--- src/rtl/tx_frame_fetch_if.sv ---
// RAM read port and transmitter byte handshake used by tx_frame_fetch.
// master is the fetch engine's view; slave is the RAM/transmitter side.
interface tx_frame_fetch_if;
   logic        rd_en;
   logic [7:0]  rd_addr;
   logic [7:0]  rd_data;
   logic [7:0]  data;
   logic        has_data;
   logic        ack_data;
   logic        is_crc_byte;
   logic        is_last_byte;
   logic [15:0] crc_data;
   logic        cd;
   logic        err;

   modport master (
      output rd_en, rd_addr, data, has_data, is_crc_byte, is_last_byte,
      input  rd_data, ack_data, crc_data, cd, err
   );

   modport slave (
      input  rd_en, rd_addr, data, has_data, is_crc_byte, is_last_byte,
      output rd_data, ack_data, crc_data, cd, err
   );
endinterface

--- src/rtl/tx_frame_fetch.sv ---
// Streams one buffered CDBUS frame (src, dst, len, payload) to the serial
// transmitter, appends its running CRC, and handles retry/drop.
module tx_frame_fetch #(
   parameter int MAX_LEN   = 253,
   parameter int MAX_RETRY = 7
) (
   input  logic             clk,
   input  logic             reset,
   input  logic             frame_valid,
   input  logic             abort,
   output logic             frame_done,
   output logic             frame_drop,
   output logic [2:0]       retry_cnt,
   tx_frame_fetch_if.master bus
);
   localparam logic [2:0] IDLE  = 3'd0;
   localparam logic [2:0] FETCH = 3'd1;
   localparam logic [2:0] SEND  = 3'd2;
   localparam logic [2:0] CRC_L = 3'd3;
   localparam logic [2:0] CRC_H = 3'd4;
   localparam logic [2:0] DONE  = 3'd5;

   localparam logic [7:0] MAX_LEN_B   = 8'(MAX_LEN);
   localparam logic [2:0] MAX_RETRY_B = 3'(MAX_RETRY);

   logic [2:0] state;
   logic [8:0] idx;
   logic [7:0] len;
   logic [7:0] data_q;
   logic       rd_en_q;
   logic       rd_valid;
   logic       has_data_q;
   logic       is_crc_q;
   logic       is_last_q;
   logic       new_frame;
   logic       active;
   logic [8:0] last_idx;
   logic [7:0] len_clamped;

   assign active      = state inside {FETCH, SEND, CRC_L, CRC_H};
   // 9-bit so that len=253 gives a last frame byte at address 255 without wrap.
   assign last_idx    = {1'b0, len} + 9'd2;
   assign len_clamped = (bus.rd_data > MAX_LEN_B) ? MAX_LEN_B : bus.rd_data;

   assign bus.rd_en        = rd_en_q;
   assign bus.rd_addr      = idx[7:0];
   assign bus.has_data     = has_data_q;
   assign bus.is_crc_byte  = is_crc_q;
   assign bus.is_last_byte = is_last_q;
   // CRC bytes come straight from the transmitter, which freezes it while is_crc_byte is high.
   assign bus.data = is_crc_q ? (is_last_q ? bus.crc_data[15:8] : bus.crc_data[7:0]) : data_q;

   // NOTE: clocked state uses non-blocking assignments so every register sees pre-edge values.
   always_ff @(posedge clk) begin
      if (reset) begin
         state      <= IDLE;
         idx        <= '0;
         len        <= '0;
         data_q     <= '0;
         rd_en_q    <= 1'b0;
         rd_valid   <= 1'b0;
         has_data_q <= 1'b0;
         is_crc_q   <= 1'b0;
         is_last_q  <= 1'b0;
         frame_done <= 1'b0;
         frame_drop <= 1'b0;
         retry_cnt  <= '0;
         new_frame  <= 1'b1;
      end else begin
         rd_en_q    <= 1'b0;
         rd_valid   <= rd_en_q;
         frame_done <= 1'b0;
         frame_drop <= 1'b0;

         if (active && (abort || bus.err)) begin
            has_data_q <= 1'b0;
            is_crc_q   <= 1'b0;
            is_last_q  <= 1'b0;
            rd_valid   <= 1'b0;
            frame_drop <= 1'b1;
            state      <= DONE;
         end else if (active && bus.cd) begin
            has_data_q <= 1'b0;
            is_crc_q   <= 1'b0;
            is_last_q  <= 1'b0;
            rd_valid   <= 1'b0;
            idx        <= '0;
            if (retry_cnt == MAX_RETRY_B) begin
               frame_drop <= 1'b1;
               state      <= DONE;
            end else begin
               retry_cnt <= retry_cnt + 3'd1;
               state     <= IDLE;
            end
         end else begin
            case (state)
               IDLE: begin
                  if (frame_valid && !abort) begin
                     rd_en_q <= 1'b1;
                     state   <= FETCH;
                     // A cd restart re-enters here too; only a fresh frame clears the count.
                     if (new_frame) begin
                        retry_cnt <= '0;
                        new_frame <= 1'b0;
                     end
                  end
               end
               FETCH: begin
                  if (rd_valid) begin
                     data_q     <= bus.rd_data;
                     has_data_q <= 1'b1;
                     state      <= SEND;
                  end
               end
               SEND: begin
                  if (rd_valid) begin
                     data_q <= bus.rd_data;
                     if (idx == 9'd2) len <= len_clamped;
                  end
                  if (bus.ack_data) begin
                     idx <= idx + 9'd1;
                     if (idx == last_idx) begin
                        is_crc_q <= 1'b1;
                        state    <= CRC_L;
                     end else begin
                        rd_en_q <= 1'b1;
                     end
                  end
               end
               CRC_L: begin
                  if (bus.ack_data) begin
                     is_last_q <= 1'b1;
                     state     <= CRC_H;
                  end
               end
               CRC_H: begin
                  if (bus.ack_data) begin
                     frame_done <= 1'b1;
                     has_data_q <= 1'b0;
                     is_crc_q   <= 1'b0;
                     is_last_q  <= 1'b0;
                     state      <= DONE;
                  end
               end
               DONE: begin
                  if (!frame_valid) begin
                     idx       <= '0;
                     new_frame <= 1'b1;
                     state     <= IDLE;
                  end
               end
               default: state <= IDLE;
            endcase
         end
      end
   end
endmodule
--- src/flat_wrapper.sv ---
// flat-port wrapper written by rule: the top's interface ports become plain ports
module tx_frame_fetch_flat 
#(
   parameter int MAX_LEN   = 253,
   parameter int MAX_RETRY = 7
)
  (clk, reset, frame_valid, abort, frame_done, frame_drop, retry_cnt, bus_rd_en, bus_rd_addr, bus_data, bus_has_data, bus_is_crc_byte, bus_is_last_byte, bus_rd_data, bus_ack_data, bus_crc_data, bus_cd, bus_err);
  tx_frame_fetch_if bus_i ();
  input  logic clk;
  input  logic reset;
  input  logic frame_valid;
  input  logic abort;
  output logic frame_done;
  output logic frame_drop;
  output logic [2:0] retry_cnt;
  output wire logic [$bits(bus_i.rd_en)-1:0] bus_rd_en;
  output wire logic [$bits(bus_i.rd_addr)-1:0] bus_rd_addr;
  output wire logic [$bits(bus_i.data)-1:0] bus_data;
  output wire logic [$bits(bus_i.has_data)-1:0] bus_has_data;
  output wire logic [$bits(bus_i.is_crc_byte)-1:0] bus_is_crc_byte;
  output wire logic [$bits(bus_i.is_last_byte)-1:0] bus_is_last_byte;
  input wire logic [$bits(bus_i.rd_data)-1:0] bus_rd_data;
  input wire logic [$bits(bus_i.ack_data)-1:0] bus_ack_data;
  input wire logic [$bits(bus_i.crc_data)-1:0] bus_crc_data;
  input wire logic [$bits(bus_i.cd)-1:0] bus_cd;
  input wire logic [$bits(bus_i.err)-1:0] bus_err;
  assign bus_rd_en = bus_i.rd_en;
  assign bus_rd_addr = bus_i.rd_addr;
  assign bus_data = bus_i.data;
  assign bus_has_data = bus_i.has_data;
  assign bus_is_crc_byte = bus_i.is_crc_byte;
  assign bus_is_last_byte = bus_i.is_last_byte;
  assign bus_i.rd_data = bus_rd_data;
  assign bus_i.ack_data = bus_ack_data;
  assign bus_i.crc_data = bus_crc_data;
  assign bus_i.cd = bus_cd;
  assign bus_i.err = bus_err;
  tx_frame_fetch #(.MAX_LEN(MAX_LEN), .MAX_RETRY(MAX_RETRY)) u_core (.clk(clk), .reset(reset), .frame_valid(frame_valid), .abort(abort), .frame_done(frame_done), .frame_drop(frame_drop), .retry_cnt(retry_cnt), .bus(bus_i));
endmodule
--- config.mk ---
export PLATFORM = ihp-sg13g2
export DESIGN_NAME = tx_frame_fetch_flat
export DESIGN_NICKNAME = d
export VERILOG_FILES = /design/src/rtl/tx_frame_fetch_if.sv /design/src/rtl/tx_frame_fetch.sv /design/src/flat_wrapper.sv
export SDC_FILE = /design/constraint.sdc
export NUM_CORES = 1
export LEC_CHECK = 0
export BUFFER_PORTS_ARGS = -buffer_cell sg13g2_buf_2
export CAP_MARGIN = 20
export CELL_PAD_IN_SITES_DETAIL_PLACEMENT = 0
export CELL_PAD_IN_SITES_GLOBAL_PLACEMENT = 1
export CORE_MARGIN = 22
export CORE_UTILIZATION = 45
export DETAILED_ROUTE_END_ITERATION = 7
export PLACE_DENSITY = 0.81
export SYNTH_ARGS = -nofsm -noshare
export SYNTH_HDL_FRONTEND = slang
export SYNTH_SLANG_ARGS = --single-unit
export TNS_END_PERCENT = 50
--- constraint.sdc ---
create_clock -name clk -period 3.1 [get_ports clk]
set_clock_uncertainty 0.2 [all_clocks]
set_input_delay 0.155 -clock clk [delete_from_list [all_inputs] [get_ports clk]]
set_output_delay 0.155 -clock clk [all_outputs]
set_load 0.01 [all_outputs]
* Word level (Yosys, flattened, before mapping) *
Index checks and enable logic that the tools add are counted.

word-level totals
  bits in registers = 39
  bits in latches = 0
  RAM bits = 0
  memory bits (read-only) = 0
  word-level logic and storage cells = 122
  memories = 0

cells by class
  add/subtract/negate cells = 3
  $mul = 0
  divide/modulo/power cells = 0
  order comparisons = 1
  equal/unequal tests = 30
  shift operators = 0
  mux-type cells = 42
  bitwise logic cells = 3
  reductions and logical operators = 29

operator list
  cell                                                    count
  2-to-1 mux 3 bit                                        15
  2-to-1 mux 9 bit                                        3
  2-to-1 mux 8 bit                                        3
  one-hot mux 3 bit (6 select lines)                      1
  one-hot mux 9 bit (2 select lines)                      1
  inequality test 4 bit (second input constant)           4
  AND reduction 5 bit                                     3
  2-to-1 mux 1 bit                                        14
  AND reduction 7 bit                                     2
  nonzero test 2 bit                                      7
  inequality test 2 bit (second input constant)           6
  inequality test 3 bit (second input constant)           4
  AND reduction 4 bit                                     3
  one-hot mux 1 bit (2 select lines)                      5
  adder 8 x 2 -> 9 bit (second input constant)            1
  adder 9 x 1 -> 9 bit (second input constant)            1
  == test 3 bit (second input constant)                   3
  == test 9 x 2 -> 1 bit (second input constant)          1
  == test 9 bit                                           1
  > comparator 8 bit (second input constant)              1
  == test 3 x 2 -> 1 bit (second input constant)          2
  inequality test 3 x 2 -> 1 bit (second input constant)  2
  AND reduction 3 bit                                     2
  inequality test 2 x 1 -> 1 bit (second input constant)  2
  other kinds (16)                                        21

* Longest topological paths before layout *
Gate-level depths: netlist of run 1.

  word-level depth = 7
  gate-level depth with buffers = 9

* Worst setup path before layout of run 1 *
No wires, ideal clock.

  kind = register -> register
  start point = reg u_core.len[1]
  end point = reg u_core.state[1]
  setup time = 0.119 ns
  data arrival time = 1.110 ns
  setup slack = 1.671 ns
  cell stages (with the launch flop) = 8
  period minus slack after synthesis = 1.429 ns
  cells stage by stage = dfrbpq_1 buf_2 and3_1 nand4_1 xnor2_1 nand4_1 or4_1 nand3_1

on the way
  cells in the longest elaborated chain, start to end = 4

RTL lines
  item                             RTL line               RTL
  start, declared                  tx_frame_fetch.sv:28   logic [7:0] len;
  start signal, assigned           tx_frame_fetch.sv:118  if (idx == 9'd2) len <= len_clamped;
  adder 8 x 2 -> 9 bit             tx_frame_fetch.sv:42   assign last_idx = {1'b0, len} + 9'd2;
  == test 9 bit                    tx_frame_fetch.sv:122  if (idx == last_idx) begin
  inequality test 3 bit (no line)  -
  AND reduction 7 bit (no line)    -
  end signal, assigned             tx_frame_fetch.sv:56   state <= IDLE;
  end signal, assigned             tx_frame_fetch.sv:124  state <= CRC_L;
  end signal, assigned             tx_frame_fetch.sv:133  state <= CRC_H;
  end, declared                    tx_frame_fetch.sv:26   logic [2:0] state;

No other way between the ends.
A chain may end at the register's enable or synchronous reset.

* Final worst setup path of run 1 *
  start point = reg u_core.state[2]
  end point = reg u_core.idx[5]

on the way
  cells in the longest elaborated chain, start to end = 5

RTL lines
  item                                                           RTL line                                    RTL
  start signal, assigned                                         tx_frame_fetch.sv:56
  start signal, assigned                                         tx_frame_fetch.sv:81                        state <= DONE;
  start signal, assigned                                         tx_frame_fetch.sv:90                        state <= DONE;
  == test 3 x 1 -> 1 bit, or another cell as far along           tx_frame_fetch.sv:40                        assign active = state inside {FETCH, SEND, CRC_L, CRC_H};
  nonzero test 4 bit                                             tx_frame_fetch.sv:40
  logical AND 1 bit (on tied branches)                           tx_frame_fetch.sv:82, tx_frame_fetch.sv:75
  inequality test 3 bit (no line), or another cell as far along  -
  AND reduction 4 bit (no line)                                  -
  end signal, assigned                                           tx_frame_fetch.sv:121                       idx <= idx + 9'd1;
  end, declared                                                  tx_frame_fetch.sv:27                        logic [8:0] idx;

Parallel ways exist; a longest one is shown, timed or not.

==> impl_metrics.json, run 1 <==
{
  "dieArea_um2": 22400,
  "clkPwrFrac": 0.154,
  "cap_violations": 0,
  "dpl.cell_count": 456,
  "multi_input_area_um2": 2750,
  "grt_setup_unrepaired": "no",
  "min_period_ns": 1.81,
  "overflow": 0,
  "wl_per_cell_um": 22.3,
  "drcViolationCount": 0,
  "swShare": 0.288,
  "setup_viol": 0,
  "max-slew-margin-rel": 0.829,
  "critical_path_class": "register to register",
  "core_area_um2": 10800,
  "yosysWarnings": 1,
  "cts_tree": "built",
  "n_tap_cell": 0,
  "cts.sinks": 39,
  "intPower_uw": 1020,
  "ir_drop_v": 0.00290,
  "gp_congestion": 0.517,
  "slew_viol_final": 0,
  "fin_util": 0.555,
  "antenna_cells": 0,
  "powerDensity_nw_per_um2": 240,
  "rows": 27,
  "h-tree-depth": 3,
  "startpoint_type": "register",
  "hold_path_class": "input port to register",
  "p_comb_frac": 0.312,
  "first_pass_iters": 4,
  "grt_pass1_wl_mm": 16.5,
  "ys_seq_elements": 39,
  "drt_iter0_drc": 191,
  "critPathLaunch": "u_core.state[2]",
  "r2r_cells": 8,
  "drive_gt1_frac": 0.145,
  "hold_depth": 4,
  "routed_wirelength_mm": 10.6,
  "via_count": 2709,
  "wl_metal3_mm": 4.55,
  "initial_core_util": 0.468,
  "grt_usage": 0.0665,
  "critical_path_peak_fanout": 8,
  "arrival_ns": 1.72,
  "num_io_pins": 56,
  "postSynthAreaPerCell_um2": 13.6,
  "tightestPinTransition_ns": 0.429,
  "grt_max_degree": 9,
  "switchingPower_uw": 413,
  "via_per_inst": 5.70,
  "port-buffer-count": 55,
  "p_leak_uw": 0.320,
  "finalHoldViolCount": 0,
  "syn_to_final_growth_pct": 18.7,
  "nNetsFinal": 507,
  "timing.rr.start": "u_core.state[2]",
  "cp-end-kind": "register",
  "cts-root-buf": "buf_4",
  "clk_latency_ns": 0.23,
  "final.setup.tns_ns": 0,
  "ys_types": 34,
  "outcome": "complete, no violations",
  "regArea_um2": 1910,
  "die_w_um": 150,
  "synth_cells": 370,
  "die_y_um": 150,
  "clock.fmax_ghz": 0.552,
  "antenna_found_initial": 0,
  "wl_metal2_mm": 5.72,
  "ys_seq_area_frac": 0.379,
  "worstPathRequired_ns": 3.01,
  "fin_crit_sh": 0.585,
  "clk_pin_slew_ns": 0.04,
  "hold_start": "bus_cd",
  "nFillCells": 643,
  "netlist_area_um2": 5040,
  "ant_nets": 0,
  "p_seq_frac": 0.534,
  "grt_pass1_vias": 2760,
  "fin_cells": 475,
  "dp_hpwl_mm": 8.29,
  "fanout_violations": 0,
  "cts_buffers": 9,
  "synth_ff_type": "dfrbpq_1",
  "routed-wl-metal4_um": 299,
  "clockBufferDepth": 2
}
==> registers in the layout, summed over array words and instances (netlist names) <==
register	count
u_core.frame_drop	1
u_core.state	3
u_core.bus.is_crc_byte	1
u_core.len	8
u_core.bus.has_data	1
u_core.new_frame	1
u_core.bus.is_last_byte	1
u_core.frame_done	1
u_core.data_q	8
u_core.rd_valid	1
u_core.idx	9
u_core.bus.rd_en	1
u_core.retry_cnt	3
==> worst max-delay path: stages (launching register included) <==
cell and delay [ns]:
dfrbpq_1 0.21, buf_1 0.16, buf_1 0.17, inv_1 0.13
o21ai_1 0.08, a22oi_1 0.25, nand3b_1 0.23, nand3b_1 0.17
a21oi_1 0.09
==> cell usage in the layout (no fill, tap or decap), types with 2 or more instances in the layout <==
master,synthesis,routed
a21o_1,8,8
a21oi_1,48,48
a221oi_1,5,5
a22oi_1,7,7
and2_1,8,8
and3_1,2,2
and4_1,2,2
buf_1,20,22
buf_2,5,55
buf_4,1,9
dfrbpq_1,39,39
dlygate4sd3_1,0,9
inv_1,16,17
mux2_1,8,8
nand2_1,34,34
nand2b_1,11,11
nand3_1,20,20
nand3b_1,6,6
nand4_1,8,8
nor2_1,41,41
nor2_2,2,2
nor2b_1,18,18
nor3_1,9,9
nor4_1,2,2
o21ai_1,21,21
or2_1,4,4
or3_1,3,3
or4_1,3,3
tiehi,1,39
xnor2_1,8,8
xor2_1,4,4
==> power groups by stage <==
stage,clock (uW),sequential (uW),combinational [uW]
floorplan,0,759,358
global placement,0,773,438
detailed placement,0,774,435
CTS,229,766,445
global route,248,770,497
finish,221,766,448
==> repair_timing <==
action                                 4_1_cts  5_1_grt
endpoints found under the hold margin       16        0
resized for setup                            0        0
hold buffers                                 9        0
setup buffers                                0        0
==> cells by family (layout without fill, tap and decap cells) <==
family | count (synthesis) | in the layout | share of synthesized area
simple gates | 175 | 175 | 0.309
compound gates | 89 | 89 | 0.174
buf+inv | 46 | 113 | 0.0735
flops | 39 | 39 | 0.379
xor+xnor | 12 | 12 | 0.0346
mux | 8 | 8 | 0.0288
other cells | 1 | 39 | 0.00144
==> layer usage <==
| metal | GRT usage | share of wire |
|---|---|---|
| Metal2 | 0.171 | 0.54 |
| Metal3 | 0.0995 | 0.43 |
| Metal4 | 0.00506 | 0.028 |
| Metal5 | 0 | 0 |
==> final timing paths <==
check                                            to  slack, ns
worst max-delay path                  u_core.idx[5]       1.29
worst min-delay path            u_core.retry_cnt[0]       0.04
worst max register to register        u_core.idx[5]       1.29
worst min register to register      u_core.rd_valid       0.08
==> synthesized netlist by cell type, types with 5 or more instances <==
cell type  number  area (um2)
nand2b_1       11        99.8
nand3_1        20         181
nand2_1        34         247
nor2b_1        18         163
dfrbpq_1       39        1910
buf_2           5        45.4
o21ai_1        21         191
mux2_1          8         145
a22oi_1         7        75.9
nand3b_1        6        76.2
and2_1          8        72.6
xnor2_1         8         116
inv_1          16        87.1
a21oi_1        48         435
a21o_1          8         102
buf_1          20         145
nand4_1         8        87.1
nor3_1          9        81.6
nor2_1         41         298
a221oi_1        5        72.6
==> layout make-up <==
type	count	share of cell area
clock buffer	9	0.0218
clock inverter	1	0.000910
inverter	17	0.0158
multi-input combinational	284	0.460
sequential	39	0.319
tie	39	0.0473
timing repair buffer	86	0.135
==> through the flow <==
stage	total power [uW]	instance area, um2	setup WS [ns]	hold WS, ns
detailed placement	1210	5700	1.32	0.0695
global route	1520	5980	1.11	0.0354
floorplan	1120	5310	1.67	0.0643
global placement	1210	5700	1.34	0.0616
finish	1430	5980	1.29	0.0381
CTS	1440	5980	1.31	0.0167
Note: power is estimated with default switching activity, not from simulation.
==> run 2: changes to the inputs <==
--- a/config.mk
+++ b/config.mk
@@ -5,14 +5,15 @@
 export SDC_FILE = /design/constraint.sdc
 export NUM_CORES = 1
 export LEC_CHECK = 0
+export ABC_AREA = 1
 export BUFFER_PORTS_ARGS = -buffer_cell sg13g2_buf_2
 export CAP_MARGIN = 20
 export CELL_PAD_IN_SITES_DETAIL_PLACEMENT = 0
 export CELL_PAD_IN_SITES_GLOBAL_PLACEMENT = 1
 export CORE_MARGIN = 22
-export CORE_UTILIZATION = 45
+export CORE_UTILIZATION = 42
 export DETAILED_ROUTE_END_ITERATION = 7
-export PLACE_DENSITY = 0.81
+export PLACE_DENSITY = 0.79
 export SYNTH_ARGS = -nofsm -noshare
 export SYNTH_HDL_FRONTEND = slang
 export SYNTH_SLANG_ARGS = --single-unit
==> constraint.sdc (replaced) <==
create_clock -name clk -period 1.7 [get_ports clk]
set_clock_uncertainty 0.2 [all_clocks]
set_input_delay 0.085 -clock clk [delete_from_list [all_inputs] [get_ports clk]]
set_output_delay 0.085 -clock clk [all_outputs]
set_load 0.01 [all_outputs]
==> run 2 against run 1 <==
Net effect: count of clock-buffer cells in the layout unchanged; area after synthesis fell by 14%; synthesized cell count down 12%; first-iteration DRC count down 41%; fmax up 16%; sequential power increased by 81%; utilization rose by 0.69 points; sequential share of layout area increased by 2.4 points; cell area fell by 6.5%; non-clock buffer count grew 11; clock power rose by 86%; critical path type unchanged; critical endpoint is now u_core.data_q[1]; largest power group unchanged.
==> impl_metrics.json, run 2 <==
{
  "powerDensity_nw_per_um2": 438,
  "startpoint_type": "register",
  "largest_reg_flops": 9,
  "p_leak_uw": 0.292,
  "crit_path_top_delay_cell": "dfrbpq_2",
  "via_per_inst": 5.07,
  "max-slew-margin-rel": 0.898,
  "fin_cells": 457,
  "port-buffer-count": 55,
  "dpl.cell_count": 425,
  "fin_util": 0.562,
  "dieArea_um2": 21100,
  "die_y_um": 145,
  "largest-register": "u_core.idx",
  "die_w_um": 145,
  "cts_tree": "built",
  "fanout_violations": 0,
  "cts-root-buf": "buf_4",
  "dp_hpwl_mm": 7.22,
  "clock.fmax_ghz": 0.638,
  "min_period_ns": 1.57,
  "arrival_ns": 1.47,
  "synthTopCellsByArea": "dfrbpq_1, a21oi_1, inv_1",
  "drive_gt1_frac": 0.201,
  "routed_wirelength_mm": 8.91,
  "clk_pin_slew_ns": 0.04,
  "core_area_um2": 9950,
  "first_pass_iters": 4,
  "synth_commonest_cells": "inv_1, a21oi_1, nand2_1, dfrbpq_1, o21ai_1",
  "grt_setup_unrepaired": "yes",
  "cp_slowest_stage_delay_ns": 0.22,
  "netlist_area_um2": 4320,
  "ys_seq_area_frac": 0.443,
  "hold_path_class": "input port to register",
  "ys_seq_elements": 39,
  "clkPwrFrac": 0.168,
  "h-tree-depth": 3,
  "synth_top_area_cell": "dfrbpq_1",
  "critical_path_class": "register to register",
  "cts.sinks": 39,
  "ant_nets": 0,
  "grt_pass1_vias": 2331,
  "placed_cell_area_um2": 5130,
  "path_buf_inv": 4,
  "clk_latency_ns": 0.23,
  "num_io_pins": 56,
  "ys_types": 28,
  "cts_buffers": 9,
  "slew_viol_final": 0,
  "path_cells": "inv_4 > nand2_1 > nand3_1 > o21ai_1 > inv_1 > nor2_2 > nand3b_1 > buf_4 > buf_2 > o21ai_1 > a21oi_1",
  "critPathTopFamily": "simple AND/OR/NAND/NOR gates",
  "cap_violations": 0,
  "worstPathRequired_ns": 1.61,
  "drcViolationCount": 0,
  "switchingPower_uw": 640,
  "grt_max_degree": 9,
  "outcome": "complete, no violations",
  "gp_congestion": 0.511,
  "grt_pass1_wl_mm": 14.3,
  "n_tap_cell": 0,
  "critical_path_peak_fanout": 8,
  "cp-end-kind": "register",
  "cpMostUsedCell": "o21ai_1",
  "yosysWarnings": 1,
  "postSynthAreaPerCell_um2": 13.2,
  "p_seq_frac": 0.567,
  "top_regs": "u_core.idx x9, u_core.data_q x8, u_core.len x8",
  "grt_usage": 0.0594,
  "nNetsFinal": 489,
  "via_count": 2316,
  "layout_commonest_cell": "buf_2",
  "rows": 26,
  "final_cell_mix": "buf_2, inv_1, a21oi_1, tiehi, nand2_1",
  "initial_core_util": 0.434,
  "swShare": 0.261,
  "synth_cells": 327,
  "antenna_found_initial": 0,
  "intPower_uw": 1810,
  "clockBufferDepth": 2,
  "drt_iter0_drc": 113,
  "ir_drop_v": 0.00348,
  "yosysMostFrequentCell": "inv_1",
  "antenna_cells": 0,
  "tightestPinTransition_ns": 0.256,
  "setup_viol": 0,
  "overflow": 0,
  "finalHoldViolCount": 0,
  "final_area_um2": 5590,
  "fin_crit_sh": 0.921,
  "synth_ff_type": "dfrbpq_1",
  "synth_top_area_frac": 0.443,
  "wl_per_cell_um": 19.5,
  "syn_to_final_growth_pct": 29.6,
  "p_comb_frac": 0.266
}
run 2: final cells by class:
cell class | count | area (um2)
Clock buffer | 9 | 131
Tie cell | 39 | 283
Sequential cell | 39 | 1920
Clock inverter | 1 | 5.44
Inverter | 56 | 312
Timing Repair Buffer | 97 | 947
Fill cell | 599 | 4360
Multi-Input combinational cell | 216 | 1990
run 2: per-stage QoR:
stage	hold slack, ns	power (uW)	TNS (ns)	worst slack (ns)
6_report	0.0127	2450	0	0.134
5_1_grt	0.0103	2590	-0.00880	-0.00813
4_1_cts	0.00848	2420	0	0.00951
3_5_place_dp	0.0657	1980	-0.0304	-0.0160
3_3_place_gp	0.0640	1980	0	0.0115
2_1_floorplan	-0.0623	1790	0	0.221
run 2: final timing paths:
check	endpoint	startpoint	slack, ns	cells after the start
worst max-delay path	u_core.data_q[1]	u_core.state[2]	0.13	11
worst min-delay path	u_core.bus.rd_en	abort	0.01	5
worst max register to register	u_core.data_q[1]	u_core.state[2]	0.13	11
worst min register to register	u_core.rd_valid	u_core.bus.rd_en	0.07	1
run 2: per-layer routing:
metal / vias to the layer above / wire length [um] / GRT usage
Metal5: - / 0 / 0
Metal1: 1308 / - / -
Metal4: 0 / 130 / 0
Metal2: 982 / 5320 / 0.161
Metal3: 26 / 3450 / 0.0859
run 2: timing repair:
action	CTS	global route
hold buffers	13	0
endpoints found under the hold margin	27	0
endpoints found under the setup margin	3	20
gates resized for setup	0	13
pin swaps	0	6
setup buffers	2	7
run 2: tightest hold or removal path, delay by kind of cell:
kind	cells	cell delay (ns)
buffers and inverters	2	0.11
and+or+nand+nor	2	0.12
AOI/OAI and AO/OA	1	0.07
run 2: logic make-up after synthesis:
| family | share of synthesized area |
|---|---|
| flops | 0.443 |
| xor+xnor | 0.0370 |
| buf+inv | 0.0996 |
| compound gates | 0.183 |
| simple gates | 0.236 |
| other cells | 0.00168 |
run 2: power groups by stage:
| stage | Combinational (uW) | Sequential, uW | Clock (uW) |
|---|---|---|---|
| finish | 650 | 1390 | 410 |
| global route | 728 | 1390 | 466 |
| CTS | 619 | 1380 | 423 |
| detailed placement | 583 | 1400 | 0 |
| global placement | 585 | 1390 | 0 |
| floorplan | 402 | 1390 | 0 |
==> run 3: changes to the inputs <==
--- a/config.mk
+++ b/config.mk
@@ -11,9 +11,11 @@
 export CELL_PAD_IN_SITES_DETAIL_PLACEMENT = 0
 export CELL_PAD_IN_SITES_GLOBAL_PLACEMENT = 1
 export CORE_MARGIN = 22
-export CORE_UTILIZATION = 42
+export CORE_UTILIZATION = 45
 export DETAILED_ROUTE_END_ITERATION = 7
-export PLACE_DENSITY = 0.79
+export PLACE_DENSITY = 0.84
+export REMOVE_ABC_BUFFERS = 1
+export SLEW_MARGIN = 5
 export SYNTH_ARGS = -nofsm -noshare
 export SYNTH_HDL_FRONTEND = slang
 export SYNTH_SLANG_ARGS = --single-unit
==> constraint.sdc (replaced) <==
create_clock -name clk -period 2 [get_ports clk]
set_clock_uncertainty 0.2 [all_clocks]
set_input_delay 0.1 -clock clk [delete_from_list [all_inputs] [get_ports clk]]
set_output_delay 0.1 -clock clk [all_outputs]
set_load 0.01 [all_outputs]
==> run 3 against run 2 <==
Net effect: non-clock buffer count fell by 20; critical endpoint is now u_core.data_q[4]; register-to-register slack improved by 0.08 ns; first-iteration DRC count fell by 21%; sequential cell count did not move; largest power group unchanged; cell area fell by 4.0%; count of clock-buffer cells in the layout did not move; highest routed layer unchanged; sequential power fell by 15%; utilization rose by 2.1 points.
==> impl_metrics.json, run 3 (synthesis gave the netlist of run 2 again) <==
{
  "outcome": "complete, no violations",
  "critPathTopFamily": "simple AND/OR/NAND/NOR gates",
  "clk_pin_slew_ns": 0.04,
  "swShare": 0.259,
  "min_period_ns": 1.79,
  "first_pass_iters": 6,
  "dieArea_um2": 20100,
  "p_comb_frac": 0.245,
  "routed-wl-metal4_um": 178,
  "syn_to_final_growth_pct": 24.4,
  "fanout_violations": 0,
  "critical_path_peak_fanout": 7,
  "nNetsFinal": 469,
  "cts_buffers": 9,
  "hold_path_class": "input port to register",
  "fin_crit_sh": 0.895,
  "cts-root-buf": "buf_4",
  "finalHoldViolCount": 0,
  "grt_pass1_wl_mm": 13.6,
  "arrival_ns": 1.70,
  "path_cells": "nor2_1 > nand2_1 > nand3_1 > o21ai_1 > inv_1 > nor2_2 > nand3b_1 > buf_2 > o21ai_1 > a21oi_1",
  "grt_usage": 0.0611,
  "antenna_found_initial": 0,
  "port-buffer-count": 55,
  "p_leak_uw": 0.256,
  "clock.fmax_ghz": 0.559,
  "nFillCells": 549,
  "cap_violations": 0,
  "switchingPower_uw": 520,
  "overflow": 0,
  "largest-register": "u_core.idx",
  "cp_slowest_stage_delay_ns": 0.28,
  "ir_drop_v": 0.00904,
  "finalPower_uw": 2010,
  "antenna_cells": 0,
  "cts.sinks": 39,
  "rows": 25,
  "n_tap_cell": 0,
  "p_seq_frac": 0.586,
  "cts_resized": 0,
  "grt_setup_unrepaired": "no",
  "die_y_um": 142,
  "clkPwrFrac": 0.170,
  "via_count": 2261,
  "top_regs": "u_core.idx x9, u_core.data_q x8, u_core.len x8",
  "startpoint_type": "register",
  "cts_tree": "built",
  "cpMostUsedCell": "o21ai_1",
  "wl_per_cell_um": 20.0,
  "ant_nets": 0,
  "drt_iter0_drc": 89,
  "num_io_pins": 56,
  "tightestPinTransition_ns": 0.293,
  "die_w_um": 142,
  "max-slew-margin-rel": 0.883,
  "wl_metal2_mm": 5.04,
  "h-tree-depth": 3,
  "powerDensity_nw_per_um2": 374,
  "crit_path_top_delay_cell": "nand3b_1",
  "worstPathRequired_ns": 1.91,
  "critical_path_class": "register to register",
  "gp_congestion": 0.522,
  "final.setup.tns_ns": 0,
  "cp-end-kind": "register",
  "path_buf_inv": 2,
  "wl_metal3_mm": 3.53,
  "drive_gt1_frac": 0.176,
  "core_area_um2": 9210,
  "via_per_inst": 5.17,
  "largest_reg_flops": 9,
  "dp_hpwl_mm": 7.12,
  "setup_viol": 0,
  "routed_wirelength_mm": 8.75,
  "grt_pass1_vias": 2213,
  "clk_latency_ns": 0.23,
  "clockBufferDepth": 2,
  "grt_max_degree": 9,
  "intPower_uw": 1490,
  "slew_viol_final": 0,
  "initial_core_util": 0.469,
  "drcViolationCount": 0,
  "final_cell_mix": "inv_1, buf_2, a21oi_1, nand2_1"
}
[run 3: path summary, 6_finish.rpt]
kind                         start             endpoint  slack, ns  depth (start not counted)
hold / removal              bus_cd  u_core.retry_cnt[1]       0.03                          5
setup reg to reg   u_core.state[1]     u_core.data_q[4]       0.21                         10
hold reg to reg   u_core.bus.rd_en      u_core.rd_valid       0.08                          1
setup / recovery   u_core.state[1]     u_core.data_q[4]       0.21                         10
[run 3: repair_timing]
action,in CTS,in global routing
hold endpoints to repair,26,0
hold buffers,11,0
setup buffers,0,0
[run 3: through the flow]
step / hold WS, ns / instances / utilization / worst slack [ns] / instance area [um2]
2_1_floorplan: -0.0473 / 350 / - / 0.354 / 4470
3_3_place_gp: 0.0638 / 416 / 0.549 / 0.320 / 5050
3_5_place_dp: 0.0742 / 416 / 0.549 / 0.246 / 5050
4_1_cts: 0.0112 / 437 / 0.583 / 0.226 / 5370
5_1_grt: 0.0165 / 437 / 0.583 / 0.0635 / 5370
6_report: 0.0276 / 437 / 0.583 / 0.210 / 5370
[run 3: layout make-up]
type,count,area (um2),area share
multi-input combinational,216,1970,0.367
sequential,39,1910,0.356
timing repair buffer,77,760,0.142
inverter,56,310,0.0578
tie,39,283,0.0527
clock buffer,9,131,0.0243
clock inverter,1,5.44,0.00101
[run 3: power groups by stage]
| stage | clock, uW | combinational [uW] | sequential (uW) |
|---|---|---|---|
| floorplan | 0 | 332 | 1190 |
| global placement | 0 | 476 | 1190 |
| detailed placement | 0 | 474 | 1190 |
| CTS | 357 | 491 | 1180 |
| global route | 385 | 552 | 1180 |
| finish | 340 | 491 | 1180 |
[run 3: worst min-delay path: stages]
cell and delay [ns]:
buf_2 0.07, inv_1 0.05, nor2_2 0.08, a21oi_1 0.08, nor3_1 0.04
[run 3: routing by layer]
layer | track usage | vias up | share of wire
Metal5 | 0 | - | 0
Metal4 | 0 | 0 | 0.020
Metal3 | 0.0904 | 35 | 0.40
Metal2 | 0.163 | 955 | 0.58
Metal1 | - | 1271 | -
